<file path="config.mk">
export PLATFORM = asap7
export DESIGN_NAME = uart_rx_ext
export DESIGN_NICKNAME = d
export VERILOG_FILES = /design/src/rtl/uart_pkg.sv /design/src/rtl/uart_rx_sync.sv /design/src/rtl/uart_rx_ext.sv
export SDC_FILE = /design/constraint.sdc
export NUM_CORES = 1
export LEC_CHECK = 0
export BUFFER_PORTS_ARGS = -buffer_cell BUFx4_ASAP7_75t_R
export CORE_MARGIN = 1.2
export CORE_UTILIZATION = 45
export CORNER = BC
export CTS_BUF_LIST = BUFx16f_ASAP7_75t_R
export DETAILED_ROUTE_END_ITERATION = 10
export GPL_TIMING_DRIVEN = 0
export PLACE_DENSITY = 0.75
export SYNTH_ARGS = -nofsm -noshare
export SYNTH_HDL_FRONTEND = slang
export SYNTH_SLANG_ARGS = --single-unit
export TNS_END_PERCENT = 100
</file>
<file path="constraint.sdc">
# times in ps, capacitances in fF
create_clock -name clk -period 260 [get_ports clk]
set_clock_uncertainty 15 [all_clocks]
set_input_delay 13 -clock clk [delete_from_list [all_inputs] [get_ports clk]]
set_output_delay 13 -clock clk [all_outputs]
set_load 2 [all_outputs]
</file>
<file path="src/rtl/uart_pkg.sv">
// Shared UART receiver declarations: parity modes, RX FSM state encoding, parity helper.
// Declarations only; no latency or flow control of its own.
package uart_pkg;

  localparam int PARITY_NONE   = 0;
  localparam int PARITY_ODD    = 1;
  localparam int PARITY_EVEN   = 2;
  localparam int MAX_DATA_BITS = 9;

  typedef enum logic [2:0] {
    IDLE,
    START,
    DATA,
    PARITY,
    STOP,
    WAIT_HIGH
  } rx_state_t;

  function automatic logic parity_of(input logic [MAX_DATA_BITS-1:0] v);
    return ^v;
  endfunction

endpackage

</file>
<file path="src/rtl/uart_rx_sync.sv">
// RX line 2-flop synchronizer plus 3-sample majority filter when UART_RX_MAJORITY_EN is defined.
// s lags serial by 2 clocks, s_filt is combinational over the s history; no flow control.
module uart_rx_sync (
  input  logic clk,
  input  logic rst_n,
  input  logic serial,
  output logic s,
  output logic s_filt
);

  logic meta_q;
  logic sync_q;

  always_ff @(posedge clk or negedge rst_n) begin
    if (!rst_n) begin
      meta_q <= 1'b1;
      sync_q <= 1'b1;
    end else begin
      meta_q <= serial;
      sync_q <= meta_q;
    end
  end

  assign s = sync_q;

`ifdef UART_RX_MAJORITY_EN
  // hist_q[0] is s one clock ago, hist_q[1] two clocks ago
  logic [1:0] hist_q;

  always_ff @(posedge clk or negedge rst_n) begin
    if (!rst_n) begin
      hist_q <= 2'b11;
    end else begin
      hist_q <= {hist_q[0], sync_q};
    end
  end

  assign s_filt = (sync_q & hist_q[0]) | (sync_q & hist_q[1]) | (hist_q[0] & hist_q[1]);
`else
  assign s_filt = sync_q;
`endif

endmodule

</file>
<file path="src/rtl/uart_rx_ext.sv">
// Parametrised UART receiver (5-9 data bits, none/odd/even parity, 1-2 stop bits); UART_RX_MAJORITY_EN enables majority sampling.
// ready pulses 3+HALF_CLK+CLK_PER_BIT*frame_bits clocks after the start edge; no backpressure, data holds until the next good frame.
module uart_rx_ext
  import uart_pkg::*;
#(
  parameter int DATA_BIT_COUNT = 8,
  parameter int PARITY_MODE    = 0,
  parameter int STOP_BIT_COUNT = 1,
  parameter int CLK_PER_BIT    = 8
) (
  input  logic                      clk,
  input  logic                      rst_n,
  input  logic                      serial,
  output logic                      ready,
  output logic [DATA_BIT_COUNT-1:0] data,
  output logic                      parity_err,
  output logic                      frame_err,
  output logic                      busy
);

  localparam int HALF_CLK = (CLK_PER_BIT - 1) / 2;
  localparam int BW       = $clog2(DATA_BIT_COUNT + 1);
  localparam int BW1      = BW + 1;
  localparam int CW       = $clog2(CLK_PER_BIT);

  localparam logic [CW-1:0] CNT_LAST  = CW'(CLK_PER_BIT - 1);
  localparam logic [CW-1:0] CNT_HALF  = CW'(HALF_CLK);
  localparam logic [BW:0]   LAST_DATA = BW1'(DATA_BIT_COUNT - 1);
  localparam logic [BW:0]   LAST_STOP = BW1'(STOP_BIT_COUNT - 1);

  if (DATA_BIT_COUNT < 5 || DATA_BIT_COUNT > 9) begin : g_bad_data_bits
    $error("uart_rx_ext: DATA_BIT_COUNT must be 5..9");
  end
  if (PARITY_MODE < 0 || PARITY_MODE > 2) begin : g_bad_parity_mode
    $error("uart_rx_ext: PARITY_MODE must be 0, 1 or 2");
  end
  if (STOP_BIT_COUNT < 1 || STOP_BIT_COUNT > 2) begin : g_bad_stop_bits
    $error("uart_rx_ext: STOP_BIT_COUNT must be 1 or 2");
  end
  if (CLK_PER_BIT < 4) begin : g_bad_clk_per_bit
    $error("uart_rx_ext: CLK_PER_BIT must be at least 4");
  end

  logic s;
  logic s_filt;

  uart_rx_sync u_sync (
    .clk    (clk),
    .rst_n  (rst_n),
    .serial (serial),
    .s      (s),
    .s_filt (s_filt)
  );

  rx_state_t                 state_q, state_d;
  logic [CW-1:0]             clk_cnt_q, clk_cnt_d;
  logic [BW-1:0]             bit_idx_q, bit_idx_d;
  logic [DATA_BIT_COUNT-1:0] shreg_q, shreg_d;
  logic                      perr_pend_q, perr_pend_d;
  logic [DATA_BIT_COUNT-1:0] data_q, data_d;
  logic                      parity_err_q, parity_err_d;
  logic                      ready_q, ready_d;
  logic                      frame_err_q, frame_err_d;

  logic [MAX_DATA_BITS-1:0] shreg_ext;
  logic                     par_mismatch;
  logic                     tick;

  assign shreg_ext    = MAX_DATA_BITS'(shreg_q);
  assign par_mismatch = parity_of(shreg_ext) ^ s_filt ^ (PARITY_MODE == PARITY_ODD);
  assign tick         = (clk_cnt_q == CNT_LAST);

  always_ff @(posedge clk or negedge rst_n) begin
    if (!rst_n) begin
      state_q      <= IDLE;
      clk_cnt_q    <= '0;
      bit_idx_q    <= '0;
      shreg_q      <= '0;
      perr_pend_q  <= 1'b0;
      data_q       <= '0;
      parity_err_q <= 1'b0;
      ready_q      <= 1'b0;
      frame_err_q  <= 1'b0;
    end else begin
      state_q      <= state_d;
      clk_cnt_q    <= clk_cnt_d;
      bit_idx_q    <= bit_idx_d;
      shreg_q      <= shreg_d;
      perr_pend_q  <= perr_pend_d;
      data_q       <= data_d;
      parity_err_q <= parity_err_d;
      ready_q      <= ready_d;
      frame_err_q  <= frame_err_d;
    end
  end

  always_comb begin
    state_d      = state_q;
    clk_cnt_d    = clk_cnt_q;
    bit_idx_d    = bit_idx_q;
    shreg_d      = shreg_q;
    perr_pend_d  = perr_pend_q;
    data_d       = data_q;
    parity_err_d = parity_err_q;
    ready_d      = 1'b0;
    frame_err_d  = 1'b0;

    case (state_q)
      IDLE: begin
        clk_cnt_d = '0;
        bit_idx_d = '0;
        if (!s) state_d = START;
      end
      START: begin
        if (clk_cnt_q == CNT_HALF) begin
          clk_cnt_d = '0;
          state_d   = s_filt ? IDLE : DATA;
        end else begin
          clk_cnt_d = clk_cnt_q + CW'(1);
        end
      end
      DATA: begin
        if (tick) begin
          clk_cnt_d = '0;
          shreg_d   = {s_filt, shreg_q[DATA_BIT_COUNT-1:1]};
          bit_idx_d = bit_idx_q + BW'(1);
          if ({1'b0, bit_idx_q} == LAST_DATA) begin
            bit_idx_d = '0;
            state_d   = (PARITY_MODE != PARITY_NONE) ? PARITY : STOP;
          end
        end else begin
          clk_cnt_d = clk_cnt_q + CW'(1);
        end
      end
      PARITY: begin
        if (tick) begin
          clk_cnt_d   = '0;
          perr_pend_d = par_mismatch;
          state_d     = STOP;
        end else begin
          clk_cnt_d = clk_cnt_q + CW'(1);
        end
      end
      STOP: begin
        if (tick) begin
          clk_cnt_d = '0;
          if (!s_filt) begin
            frame_err_d = 1'b1;
            state_d     = WAIT_HIGH;
          end else if ({1'b0, bit_idx_q} == LAST_STOP) begin
            // Leaving mid-stop-bit is safe: the line is still high here.
            data_d       = shreg_q;
            parity_err_d = perr_pend_q;
            ready_d      = 1'b1;
            state_d      = IDLE;
          end else begin
            bit_idx_d = bit_idx_q + BW'(1);
          end
        end else begin
          clk_cnt_d = clk_cnt_q + CW'(1);
        end
      end
      WAIT_HIGH: begin
        if (s) state_d = IDLE;
      end
      default: begin
        state_d = IDLE;
      end
    endcase
  end

  assign ready      = ready_q;
  assign data       = data_q;
  assign parity_err = parity_err_q;
  assign frame_err  = frame_err_q;
  assign busy       = (state_q != IDLE);

endmodule

</file>
==> reports/summary.txt, run 1 <==
OUTCOME
----------------------------------------------------------------------------------------------------
Result of the run                                                                       finished, final reports clean

CLOCK TREE
----------------------------------------------------------------------------------------------------
Clk sinks                                                                                         32
Root buffer cell                                                                        BUFx16f_ASAP7_75t_R
CTS hold repair buffers                                                                            5
Clock buffer count from CTS                                                                        5
Number of setup buffers added after CTS                                                            0
Post-cts gate resize count                                                                         0
Maximum count of clock buffers along a single path                                                 2
Clock-pin slew reported for the worst setup and hold paths after clock tree synthesis           9 ps
Clock latency reported for the late side of the worst-skew pair                                31 ps
Clock tree from TritonCTS                                                                      built
CTS H-tree depth                                                                                   2

TIMING
----------------------------------------------------------------------------------------------------
Count of endpoints failing hold in the final timing report                                         0
Slew Viols, Final                                                                                  0
Worst slew margin relative to its limit                                                        0.660
Worst hold slack across all endpoints                                                        6.69 ps
RSZ-0062 raised after global routing                                                              no
Setup violations, final                                                                            0
Post-route fraction of the period consumed by the critical path                                0.838
Shortest period the worst path allows                                                         218 ps
Top achievable clock speed                                                                  4590 MHz
Total Neg Setup Slack                                                                           0 ps
Worst Tran Pin Value                                                                          109 ps

DETAILED ROUTING
----------------------------------------------------------------------------------------------------
Average vias per placed instance                                                                5.98
Count of vias placed by the detailed router                                                     1704
M4 wire len                                                                                    23 um
Starting DRC count in detailed routing                                                            38
Total wirelength of the detailed-routed design                                                406 um
M2 Wirelength                                                                                 163 um
DR pass1 iterations                                                                                3
WL/cell                                                                                      1.42 um
M3 routed WL                                                                                  206 um
DRT antenna net count                                                                              0
Post-route DRC                                                                                     0

FINISH
----------------------------------------------------------------------------------------------------
Number of nets in the layout                                                                     233
Fill cells                                                                                       284
Share of final-layout standard cells stronger than drive strength 1                            0.359
Utilization after layout                                                                       0.586
Multi-input gate area in the final layout                                                 11.4 sq um
Area added between synthesis and finish                                                        25.9%
Count of antenna diodes in the layout                                                              0
Storage element area                                                                      12.1 sq um
Count of non-filler cells in the finished layout                                                 285
Layout Cell Area excl Fill                                                                31.9 sq um

GRT
----------------------------------------------------------------------------------------------------
Vias in the first global route                                                                  1613
Total global routing track utilization                                                        0.0544
Global-route wire length before repair                                                        703 um
Maximum number of pins on one net before global-route repair                                      33
Sum of overflow across all layers after global routing                                             0

SETUP PATH
----------------------------------------------------------------------------------------------------
Critical path start-end classification                                                  flop to flop
Critical Path Fanout Max                                                                           7
Required arrival time at the worst endpoint                                                   263 ps
Number of cells on the worst reg-to-reg path                                                       5
CP endpoint kind                                                                                flop
Capturing point of the worst reg2reg path                                               bit_idx_q[3]
CP Data Arrival Time                                                                          221 ps
Beginning of the worst register-to-register path                                        clk_cnt_q[1]
Launching element type of the critical path                                                     flop
Worst reg2reg setup slack                                                                      42 ps

SYNTH
----------------------------------------------------------------------------------------------------
Post-synthesis instance area                                                              25.3 sq um
Cells taking the most area after synthesis                                              DFFASRHQNx1_ASAP7_75t_R, OA21x2_ASAP7_75t_R, XNOR2x2_ASAP7_75t_R
Flip-flop and latch count after synthesis                                                         32
Leading register cell type out of synthesis                                             DFFASRHQNx1_ASAP7_75t_R
Synth async-reset ratio                                                                         1.00
Post-synthesis area per instance                                                         0.146 sq um
Number of distinct library cells after synthesis                                                  30
Largest family of logic cells by synthesized area                                       simple AND/OR/NAND/NOR gates
Synthesis Warnings                                                                                 1
Area share of the largest cell type after synthesis                                            0.479
Instance count of the mapped netlist                                                             173
Compound-gate portion of the synthesized area                                                  0.163
Fraction of the mapped netlist area in adder cells                                           0.00518
Post-synthesis share of cell area spent on xor and xnor gates                                 0.0570
Simple-gate share of the synthesized area                                                      0.224
Cell taking the most area after synthesis                                               DFFASRHQNx1_ASAP7_75t_R
Sequential-to-total area share from yosys stat                                                 0.479

JOB
----------------------------------------------------------------------------------------------------
Number of violations of the max-capacitance limit                                                  0

PWR
----------------------------------------------------------------------------------------------------
Part of the total power dissipated in sequential elements                                      0.257
Fraction of power spent switching nets                                                         0.352
Highest ir drop seen on vdd                                                                  7.88 mV
LEAKAGE                                                                                    0.0172 uW
Sw power                                                                                      328 uW
P per Cell Area                                                                         29300 nW/um^2
Clock network fraction of design power                                                         0.288
Relative contribution of combinational cells to total power                                    0.455
Pint                                                                                          605 uW

PLACED DESIGN
----------------------------------------------------------------------------------------------------
Final RePlAce weighted congestion                                                              0.524
Placed Cells                                                                                     272
Count of buffers from port buffering                                                              14
DP HPWL                                                                                       291 um
Post-Place Cell Area                                                                      29.7 sq um

DIE
----------------------------------------------------------------------------------------------------
Die width                                                                                    9.90 um
Std-Cell Rows                                                                                     27
Die span in y                                                                                9.90 um
Number of placed I/O pins                                                                         15
Core area                                                                                 54.3 sq um
Die area                                                                                  98.0 sq um
Initial Utilization                                                                            0.466

MIN PATH
----------------------------------------------------------------------------------------------------
Hold Path Cell Cnt                                                                                 4
Origin of the worst min-delay path                                                            serial
Worst-case hold path end point                                                          u_sync.meta_q
Worst min-delay path category                                                           input port to flop

flip-flops by register name, summed over array words and instances (netlist names):
name           count
perr_pend_q        1
clk_cnt_q          3
shreg_q            8
state_q            3
ready              1
u_sync.s           1
frame_err          1
parity_err         1
data               8
bit_idx_q          4
u_sync.meta_q      1
worst max-delay path by stage:
stage / from / to / slack, ps / depth (start not counted)
after floorplan: clk_cnt_q[1] / bit_idx_q[3] / 53 / 5
after global placement: clk_cnt_q[1] / bit_idx_q[3] / 44 / 5
after detailed placement: clk_cnt_q[1] / bit_idx_q[3] / 44 / 5
after CTS: clk_cnt_q[1] / bit_idx_q[3] / 43 / 5
after global routing: clk_cnt_q[1] / bit_idx_q[3] / 35 / 5
final: clk_cnt_q[1] / bit_idx_q[3] / 42 / 5
synth_stat cells, drive strengths merged, types with 2 or more instances:
library cell,instances
XNOR2,9
NOR2,3
OR4,4
AO221,2
OR5,2
AND4,4
OA21,15
AND2,15
OR3,5
NAND2,16
DFFASRHQN,32
AOI21,8
AND3,7
AO21,10
BUF,8
INV,23
NOR3,2
AO32,2
critical path: stages, from the launching register on:
cell and delay [ps]:
DFFASRHQNx1_ASAP7_75t_R 56, OR3x2_ASAP7_75t_R 38, OR4x1_ASAP7_75t_R 32, NAND2x1_ASAP7_75t_R 17, AND5x1_ASAP7_75t_R 32, AO21x2_ASAP7_75t_R 13
layer usage:
layer  track usage  part of all wire
M4          0.0107             0.057
M7               0                 0
M6               0                 0
M3           0.112              0.51
M2           0.122              0.40
M5          0.0192             0.030
cell type report:
type / instances / area share
clock inverter: 3 / 0.00686
multi-input combinational: 109 / 0.357
sequential: 32 / 0.381
buffer: 8 / 0.0243
tap: 54 / 0.0494
inverter: 23 / 0.0316
tie: 32 / 0.0439
timing repair buffer: 19 / 0.0563
clock buffer: 5 / 0.0503
metrics by stage:
stage / total power (uW) / setup WS [ps]
floorplan: 616 / 52.6
global placement: 659 / 43.8
detailed placement: 662 / 43.6
CTS: 933 / 42.6
global route: 962 / 34.8
finish: 933 / 42.0
cells by family after synthesis:
kind of cell / after synthesis
and+or+nand+nor: 60
AOI/OAI and AO/OA: 39
DFF: 32
buffers and inverters: 31
xor gates and xnor gates: 9
adders and majority gates: 1
other: 1
power by group through the flow:
stage	Combinational, uW	Sequential (uW)	Clock [uW]
4_1_cts	423	240	270
3_5_place_dp	420	242	0
5_1_grt	444	244	275
6_report	424	240	269
2_1_floorplan	379	237	0
3_3_place_gp	417	242	0
placed cells by master, fill, tap and decap left out, types with 2 or more instances in the layout:
cell type / n
AO221x1_ASAP7_75t_R: 2
BUFx16f_ASAP7_75t_R: 5
AO21x2_ASAP7_75t_R: 2
BUFx2_ASAP7_75t_R: 8
AO32x1_ASAP7_75t_R: 2
DFFASRHQNx1_ASAP7_75t_R: 32
AND4x1_ASAP7_75t_R: 2
BUFx6f_ASAP7_75t_R: 2
AND2x2_ASAP7_75t_R: 15
NOR3x1_ASAP7_75t_R: 2
XNOR2x2_ASAP7_75t_R: 9
OA21x2_ASAP7_75t_R: 15
NOR2x1_ASAP7_75t_R: 3
AND3x1_ASAP7_75t_R: 7
OR3x1_ASAP7_75t_R: 4
AOI21x1_ASAP7_75t_R: 8
OR5x1_ASAP7_75t_R: 2
TIEHIx1_ASAP7_75t_R: 32
INVx1_ASAP7_75t_R: 23
AO21x1_ASAP7_75t_R: 8
AND4x2_ASAP7_75t_R: 2
OR4x1_ASAP7_75t_R: 3
NAND2x1_ASAP7_75t_R: 16
BUFx4_ASAP7_75t_R: 14
BUFx3_ASAP7_75t_R: 3
Power figures use the tool's default switching activity.
==> run 2: changes to the inputs <==
==> constraint.sdc (replaced) <==
# times in ps, capacitances in fF
create_clock -name clk -period 218 [get_ports clk]
set_clock_uncertainty 15 [all_clocks]
set_input_delay 10.9 -clock clk [delete_from_list [all_inputs] [get_ports clk]]
set_output_delay 10.9 -clock clk [all_outputs]
set_load 2 [all_outputs]
==> run 2 against run 1 <==
Compared with the run above: setup slack worse by 37 ps; power is 21% higher; non-clock buffer count is 2 higher; via count is 0.35% higher; design area is 0.59% higher; critical path depth is 1 higher; global-route usage stayed put; fmax is 2.4% higher; highest routed layer unchanged.
==> reports/summary.txt, run 2 (synthesized netlist as in run 1, its figures left out) <==
PLACED DESIGN
----------------------------------------------------------------------------------------------------
Final RePlAce weighted congestion                                                              0.524
Post-placement worst setup slack                                                             1.59 ps
Count of buffers from port buffering                                                              14
DP HPWL                                                                                       291 um

DIE
----------------------------------------------------------------------------------------------------
Initial Utilization                                                                            0.466
Die area                                                                                  98.0 sq um
Std-Cell Rows                                                                                     27
Die width                                                                                    9.90 um
Number of placed I/O pins                                                                         15
Core area                                                                                 54.3 sq um
Die span in y                                                                                9.90 um

OUTCOME
----------------------------------------------------------------------------------------------------
Result of the run                                                                       finished, final reports clean

SETUP PATH
----------------------------------------------------------------------------------------------------
CP Data Arrival Time                                                                          215 ps
Worst reg2reg setup slack                                                                       5 ps
CP endpoint kind                                                                                flop
Required arrival time at the worst endpoint                                                   220 ps
Launching element type of the critical path                                                     flop
Critical Path Fanout Max                                                                           8
Critical path start-end classification                                                  flop to flop

GRT
----------------------------------------------------------------------------------------------------
Sum of overflow across all layers after global routing                                             0
Total global routing track utilization                                                        0.0544
Maximum number of pins on one net before global-route repair                                      33
Global-route wire length before repair                                                        703 um
Vias in the first global route                                                                  1613

CLOCK TREE
----------------------------------------------------------------------------------------------------
Clock latency reported for the late side of the worst-skew pair                                31 ps
Root buffer cell                                                                        BUFx16f_ASAP7_75t_R
Clock buffer count from CTS                                                                        5
Clock-pin slew reported for the worst setup and hold paths after clock tree synthesis           8 ps
Maximum count of clock buffers along a single path                                                 2
Clock tree from TritonCTS                                                                      built
Clk sinks                                                                                         32
CTS H-tree depth                                                                                   2

TIMING
----------------------------------------------------------------------------------------------------
Slew Viols, Final                                                                                  0
Shortest period the worst path allows                                                         213 ps
Post-route fraction of the period consumed by the critical path                                0.976
Setup violations, final                                                                            0
Worst slew margin relative to its limit                                                        0.661
Worst Tran Pin Value                                                                          109 ps
Final setup margin                                                                           5.20 ps
Total Neg Setup Slack                                                                           0 ps
Top achievable clock speed                                                                  4700 MHz
RSZ-0062 raised after global routing                                                              no
Count of endpoints failing hold in the final timing report                                         0

MIN PATH
----------------------------------------------------------------------------------------------------
Worst min-delay path category                                                           input port to flop

FINISH
----------------------------------------------------------------------------------------------------
Share of final-layout standard cells stronger than drive strength 1                            0.369
Number of nets in the layout                                                                     235
Storage element area                                                                      12.1 sq um
Area added between synthesis and finish                                                        26.6%
Fill cells                                                                                       283
Commonest cells after routing, fill and taps aside                                      DFFASRHQNx1_ASAP7_75t_R, TIEHIx1_ASAP7_75t_R, INVx1_ASAP7_75t_R, NAND2x1_ASAP7_75t_R
Count of antenna diodes in the layout                                                              0
Multi-input gate area in the final layout                                                 11.4 sq um

PWR
----------------------------------------------------------------------------------------------------
Tot Pwr                                                                                      1120 uW
Part of the total power dissipated in sequential elements                                      0.254
Sw power                                                                                      394 uW
Clock network fraction of design power                                                         0.285
Fraction of power spent switching nets                                                         0.351
Pint                                                                                          730 uW
P per Cell Area                                                                         35100 nW/um^2
LEAKAGE                                                                                    0.0174 uW
Highest ir drop seen on vdd                                                                  9.40 mV
Relative contribution of combinational cells to total power                                    0.461

DETAILED ROUTING
----------------------------------------------------------------------------------------------------
Total wirelength of the detailed-routed design                                                411 um
DR pass1 iterations                                                                                3
Count of vias placed by the detailed router                                                     1710
Top routing layer in use                                                                          M5
Starting DRC count in detailed routing                                                            31
M3 routed WL                                                                                  209 um
DRT antenna net count                                                                              0
WL/cell                                                                                      1.43 um
Average vias per placed instance                                                                5.96
M2 Wirelength                                                                                 166 um
Post-route DRC                                                                                     0
M4 wire len                                                                                    23 um

JOB
----------------------------------------------------------------------------------------------------
Number of violations of the max-capacitance limit                                                  0

run 2: metal layers:
layer,track usage,vias up
M1,-,660
M2,0.122,967
M3,0.112,70
M4,0.0107,13
M5,0.0192,0
M6,0,0
M7,0,-
run 2: path summary, 6_finish.rpt:
check | start | to | cells after the start
setup / recovery | clk_cnt_q[0] | bit_idx_q[3] | 6
hold reg to reg | u_sync.meta_q | u_sync.s | 1
setup reg to reg | clk_cnt_q[0] | bit_idx_q[3] | 6
hold / removal | serial | u_sync.meta_q | 4
max in group asynchronous | rst_n | u_sync.meta_q | 3
min in group asynchronous | rst_n | data[1] | 3
run 2: cell type report:
type,instances,area share
clock inverter,3,0.00682
clock buffer,5,0.0500
timing repair buffer,21,0.0614
tie,32,0.0437
multi-input combinational,109,0.354
inverter,23,0.0318
sequential,32,0.379
buffer,8,0.0241
tap,54,0.0491
run 2: repair_timing:
item / in CTS / in global routing
endpoints found under the hold margin: 33 / 0
resized for setup: 0 / 1
setup buffers: 0 / 2
setup endpoints to repair: 0 / 12
hold buffers: 5 / 0
run 2: worst max-delay path, cell delays in order (launching register included):
cell and delay (ps):
DFFASRHQNx1_ASAP7_75t_R 41, BUFx6f_ASAP7_75t_R 17, OR3x2_ASAP7_75t_R 32, OR4x1_ASAP7_75t_R 32
NAND2x1_ASAP7_75t_R 16, AND5x1_ASAP7_75t_R 30, AO21x2_ASAP7_75t_R 13
run 2: power groups by stage:
stage	clock, uW	sequential, uW	combinational (uW)
final	320	286	519
after global routing	328	289	542
after CTS	322	287	505
after detailed placement	0	289	501
after global placement	0	288	497
after floorplan	0	283	452
run 2: per-stage QoR:
stage	util	instances	cell area, sq um	hold WS [ps]
after detailed placement	0.546	272	29.7	2.46
final	0.590	287	32.0	4.85
after CTS	0.586	285	31.9	5.19
after global routing	0.590	287	32.0	5.13
after floorplan	-	204	26.7	-29.9
after global placement	0.546	272	29.7	2.28
==> run 3: changes to the inputs <==
--- a/config.mk
+++ b/config.mk
@@ -12,7 +12,7 @@
 export CTS_BUF_LIST = BUFx16f_ASAP7_75t_R
 export DETAILED_ROUTE_END_ITERATION = 10
 export GPL_TIMING_DRIVEN = 0
-export PLACE_DENSITY = 0.75
+export PLACE_DENSITY = 0.64
 export SYNTH_ARGS = -nofsm -noshare
 export SYNTH_HDL_FRONTEND = slang
 export SYNTH_SLANG_ARGS = --single-unit
==> run 3 against run 2 <==
Compared with the run above: worst hold slack better by 0.49 ps; sequential share of layout area stayed put; core utilization stayed put; wire length increased by 1.2%; sequential power is essentially flat; largest power group unchanged; highest routed layer unchanged.
==> reports/summary.txt, run 3 (synthesized netlist as in run 1, its figures left out) <==
DETAILED ROUTING
----------------------------------------------------------------------------------------------------
Count of vias placed by the detailed router                                                     1671
M2 Wirelength                                                                                 183 um
Post-route DRC                                                                                     0
M3 routed WL                                                                                  206 um
WL/cell                                                                                      1.45 um
Starting DRC count in detailed routing                                                            27
M4 wire len                                                                                    21 um
Top routing layer in use                                                                          M5
DR pass1 iterations                                                                                4
Average vias per placed instance                                                                5.82
Total wirelength of the detailed-routed design                                                416 um
DRT antenna net count                                                                              0

FINISH
----------------------------------------------------------------------------------------------------
Share of final-layout standard cells stronger than drive strength 1                            0.369
Commonest cells after routing, fill and taps aside                                      DFFASRHQNx1_ASAP7_75t_R, TIEHIx1_ASAP7_75t_R, INVx1_ASAP7_75t_R, NAND2x1_ASAP7_75t_R
Fill cells                                                                                       300
Number of nets in the layout                                                                     235
Layout Cell Area excl Fill                                                                32.0 sq um
Area added between synthesis and finish                                                        26.6%
Utilization after layout                                                                       0.590
Count of antenna diodes in the layout                                                              0

SETUP PATH
----------------------------------------------------------------------------------------------------
CP endpoint kind                                                                                flop
Critical path start-end classification                                                  flop to flop
Launching element type of the critical path                                                     flop
Peak per-stage delay on the critical path                                                      54 ps
Total buffers and inverters traversed by the critical path                                         1
Critical Path Fanout Max                                                                           5
Slowest cell on the critical path                                                       DFFASRHQNx1_ASAP7_75t_R
Cell breakdown of the critical path                                                     BUFx3 > OR5x1 > AO32x1 > OR5x1 > OAI21x1
Most used cell, CP                                                                      OR5x1_ASAP7_75t_R
Required arrival time at the worst endpoint                                                   220 ps
Top Family by Delay on Critical Path                                                    simple AND/OR/NAND/NOR gates
CP Data Arrival Time                                                                          215 ps

CLOCK TREE
----------------------------------------------------------------------------------------------------
Clock buffer count from CTS                                                                        5
Root buffer cell                                                                        BUFx16f_ASAP7_75t_R
Clock latency reported for the late side of the worst-skew pair                                31 ps
Clk sinks                                                                                         32
Maximum count of clock buffers along a single path                                                 2
Clock tree from TritonCTS                                                                      built
CTS H-tree depth                                                                                   2
Clock-pin slew reported for the worst setup and hold paths after clock tree synthesis           8 ps

GRT
----------------------------------------------------------------------------------------------------
Global-route wire length before repair                                                        690 um
Sum of overflow across all layers after global routing                                             0
Total global routing track utilization                                                        0.0539
Vias in the first global route                                                                  1538
Maximum number of pins on one net before global-route repair                                      33

PWR
----------------------------------------------------------------------------------------------------
Highest ir drop seen on vdd                                                                  8.43 mV
P per Cell Area                                                                         35000 nW/um^2
LEAKAGE                                                                                    0.0175 uW

TIMING
----------------------------------------------------------------------------------------------------
Count of endpoints failing hold in the final timing report                                         0
Shortest period the worst path allows                                                         213 ps
Total Neg Setup Slack                                                                           0 ps
Setup violations, final                                                                            0
Slew Viols, Final                                                                                  0
Top achievable clock speed                                                                  4700 MHz
Worst hold slack across all endpoints                                                        5.34 ps
Worst slew margin relative to its limit                                                        0.669
Worst Tran Pin Value                                                                          106 ps
RSZ-0062 raised after global routing                                                              no
Post-route fraction of the period consumed by the critical path                                0.976

PLACED DESIGN
----------------------------------------------------------------------------------------------------
Final RePlAce weighted congestion                                                              0.541
DP HPWL                                                                                       301 um
Post-Place Cell Area                                                                      29.7 sq um
Count of buffers from port buffering                                                              14

DIE
----------------------------------------------------------------------------------------------------
Die area                                                                                  98.0 sq um
Initial Utilization                                                                            0.466
Number of placed I/O pins                                                                         15
Std-Cell Rows                                                                                     27
Core area                                                                                 54.3 sq um
Die span in y                                                                                9.90 um
Die width                                                                                    9.90 um

OUTCOME
----------------------------------------------------------------------------------------------------
Result of the run                                                                       finished, final reports clean

MIN PATH
----------------------------------------------------------------------------------------------------
Worst min-delay path category                                                           input port to flop

JOB
----------------------------------------------------------------------------------------------------
Number of violations of the max-capacitance limit                                                  0

## run 3: layout make-up
cell class / count / area, sq um / area share
flip-flops and latches: 32 / 12.1 / 0.379
tie cells: 32 / 1.40 / 0.0437
multi-input cells: 109 / 11.4 / 0.354
well taps: 54 / 1.57 / 0.0491
clock buffers: 5 / 1.60 / 0.0500
plain buffers: 8 / 0.773 / 0.0241
clock inverters: 3 / 0.219 / 0.00682
inverters: 23 / 1.02 / 0.0318
repair buffers: 21 / 1.97 / 0.0614
## run 3: worst register-to-register path, stage by stage (launching register included)
cell and delay, ps:
DFFASRHQNx1_ASAP7_75t_R 54, BUFx3_ASAP7_75t_R 22, OR5x1_ASAP7_75t_R 32, AO32x1_ASAP7_75t_R 31, OR5x1_ASAP7_75t_R 38, OAI21x1_ASAP7_75t_R 7
## run 3: repair_timing
item,in CTS,in global routing
setup buffers,0,2
hold buffers,5,0
resized for setup,0,1
endpoints found under the setup margin,0,10
hold endpoints to repair,33,0
## run 3: path summary, 6_finish.rpt
kind,from,end,slack [ps],cells past startpoint
max reg2reg,clk_cnt_q[1],state_q[0],5,5
min in group asynchronous,rst_n,state_q[1],10,3
max in group asynchronous,rst_n,u_sync.meta_q,129,3
max,clk_cnt_q[1],state_q[0],5,5
min,serial,u_sync.meta_q,5,4
min reg2reg,u_sync.meta_q,u_sync.s,17,1
## run 3: routing by layer
layer | global-route usage | vias up
M1 | - | 660
M2 | 0.124 | 926
M3 | 0.108 | 72
M4 | 0.0185 | 13
M5 | 0.0120 | 0
M6 | 0 | 0
M7 | 0 | -
## run 3: where the power goes
group	switching [uW]	total (uW)	internal [uW]
registers	56.8	288	231
logic	233	514	282
clock network	105	320	215
## run 3: stage by stage
step | std cells | total power, uW | setup WS [ps]
floorplan | 204 | 735 | 10.6
global placement | 272 | 785 | 3.03
detailed placement | 272 | 791 | 2.14
CTS | 285 | 1120 | 1.39
global route | 287 | 1150 | 1.80
finish | 287 | 1120 | 5.15
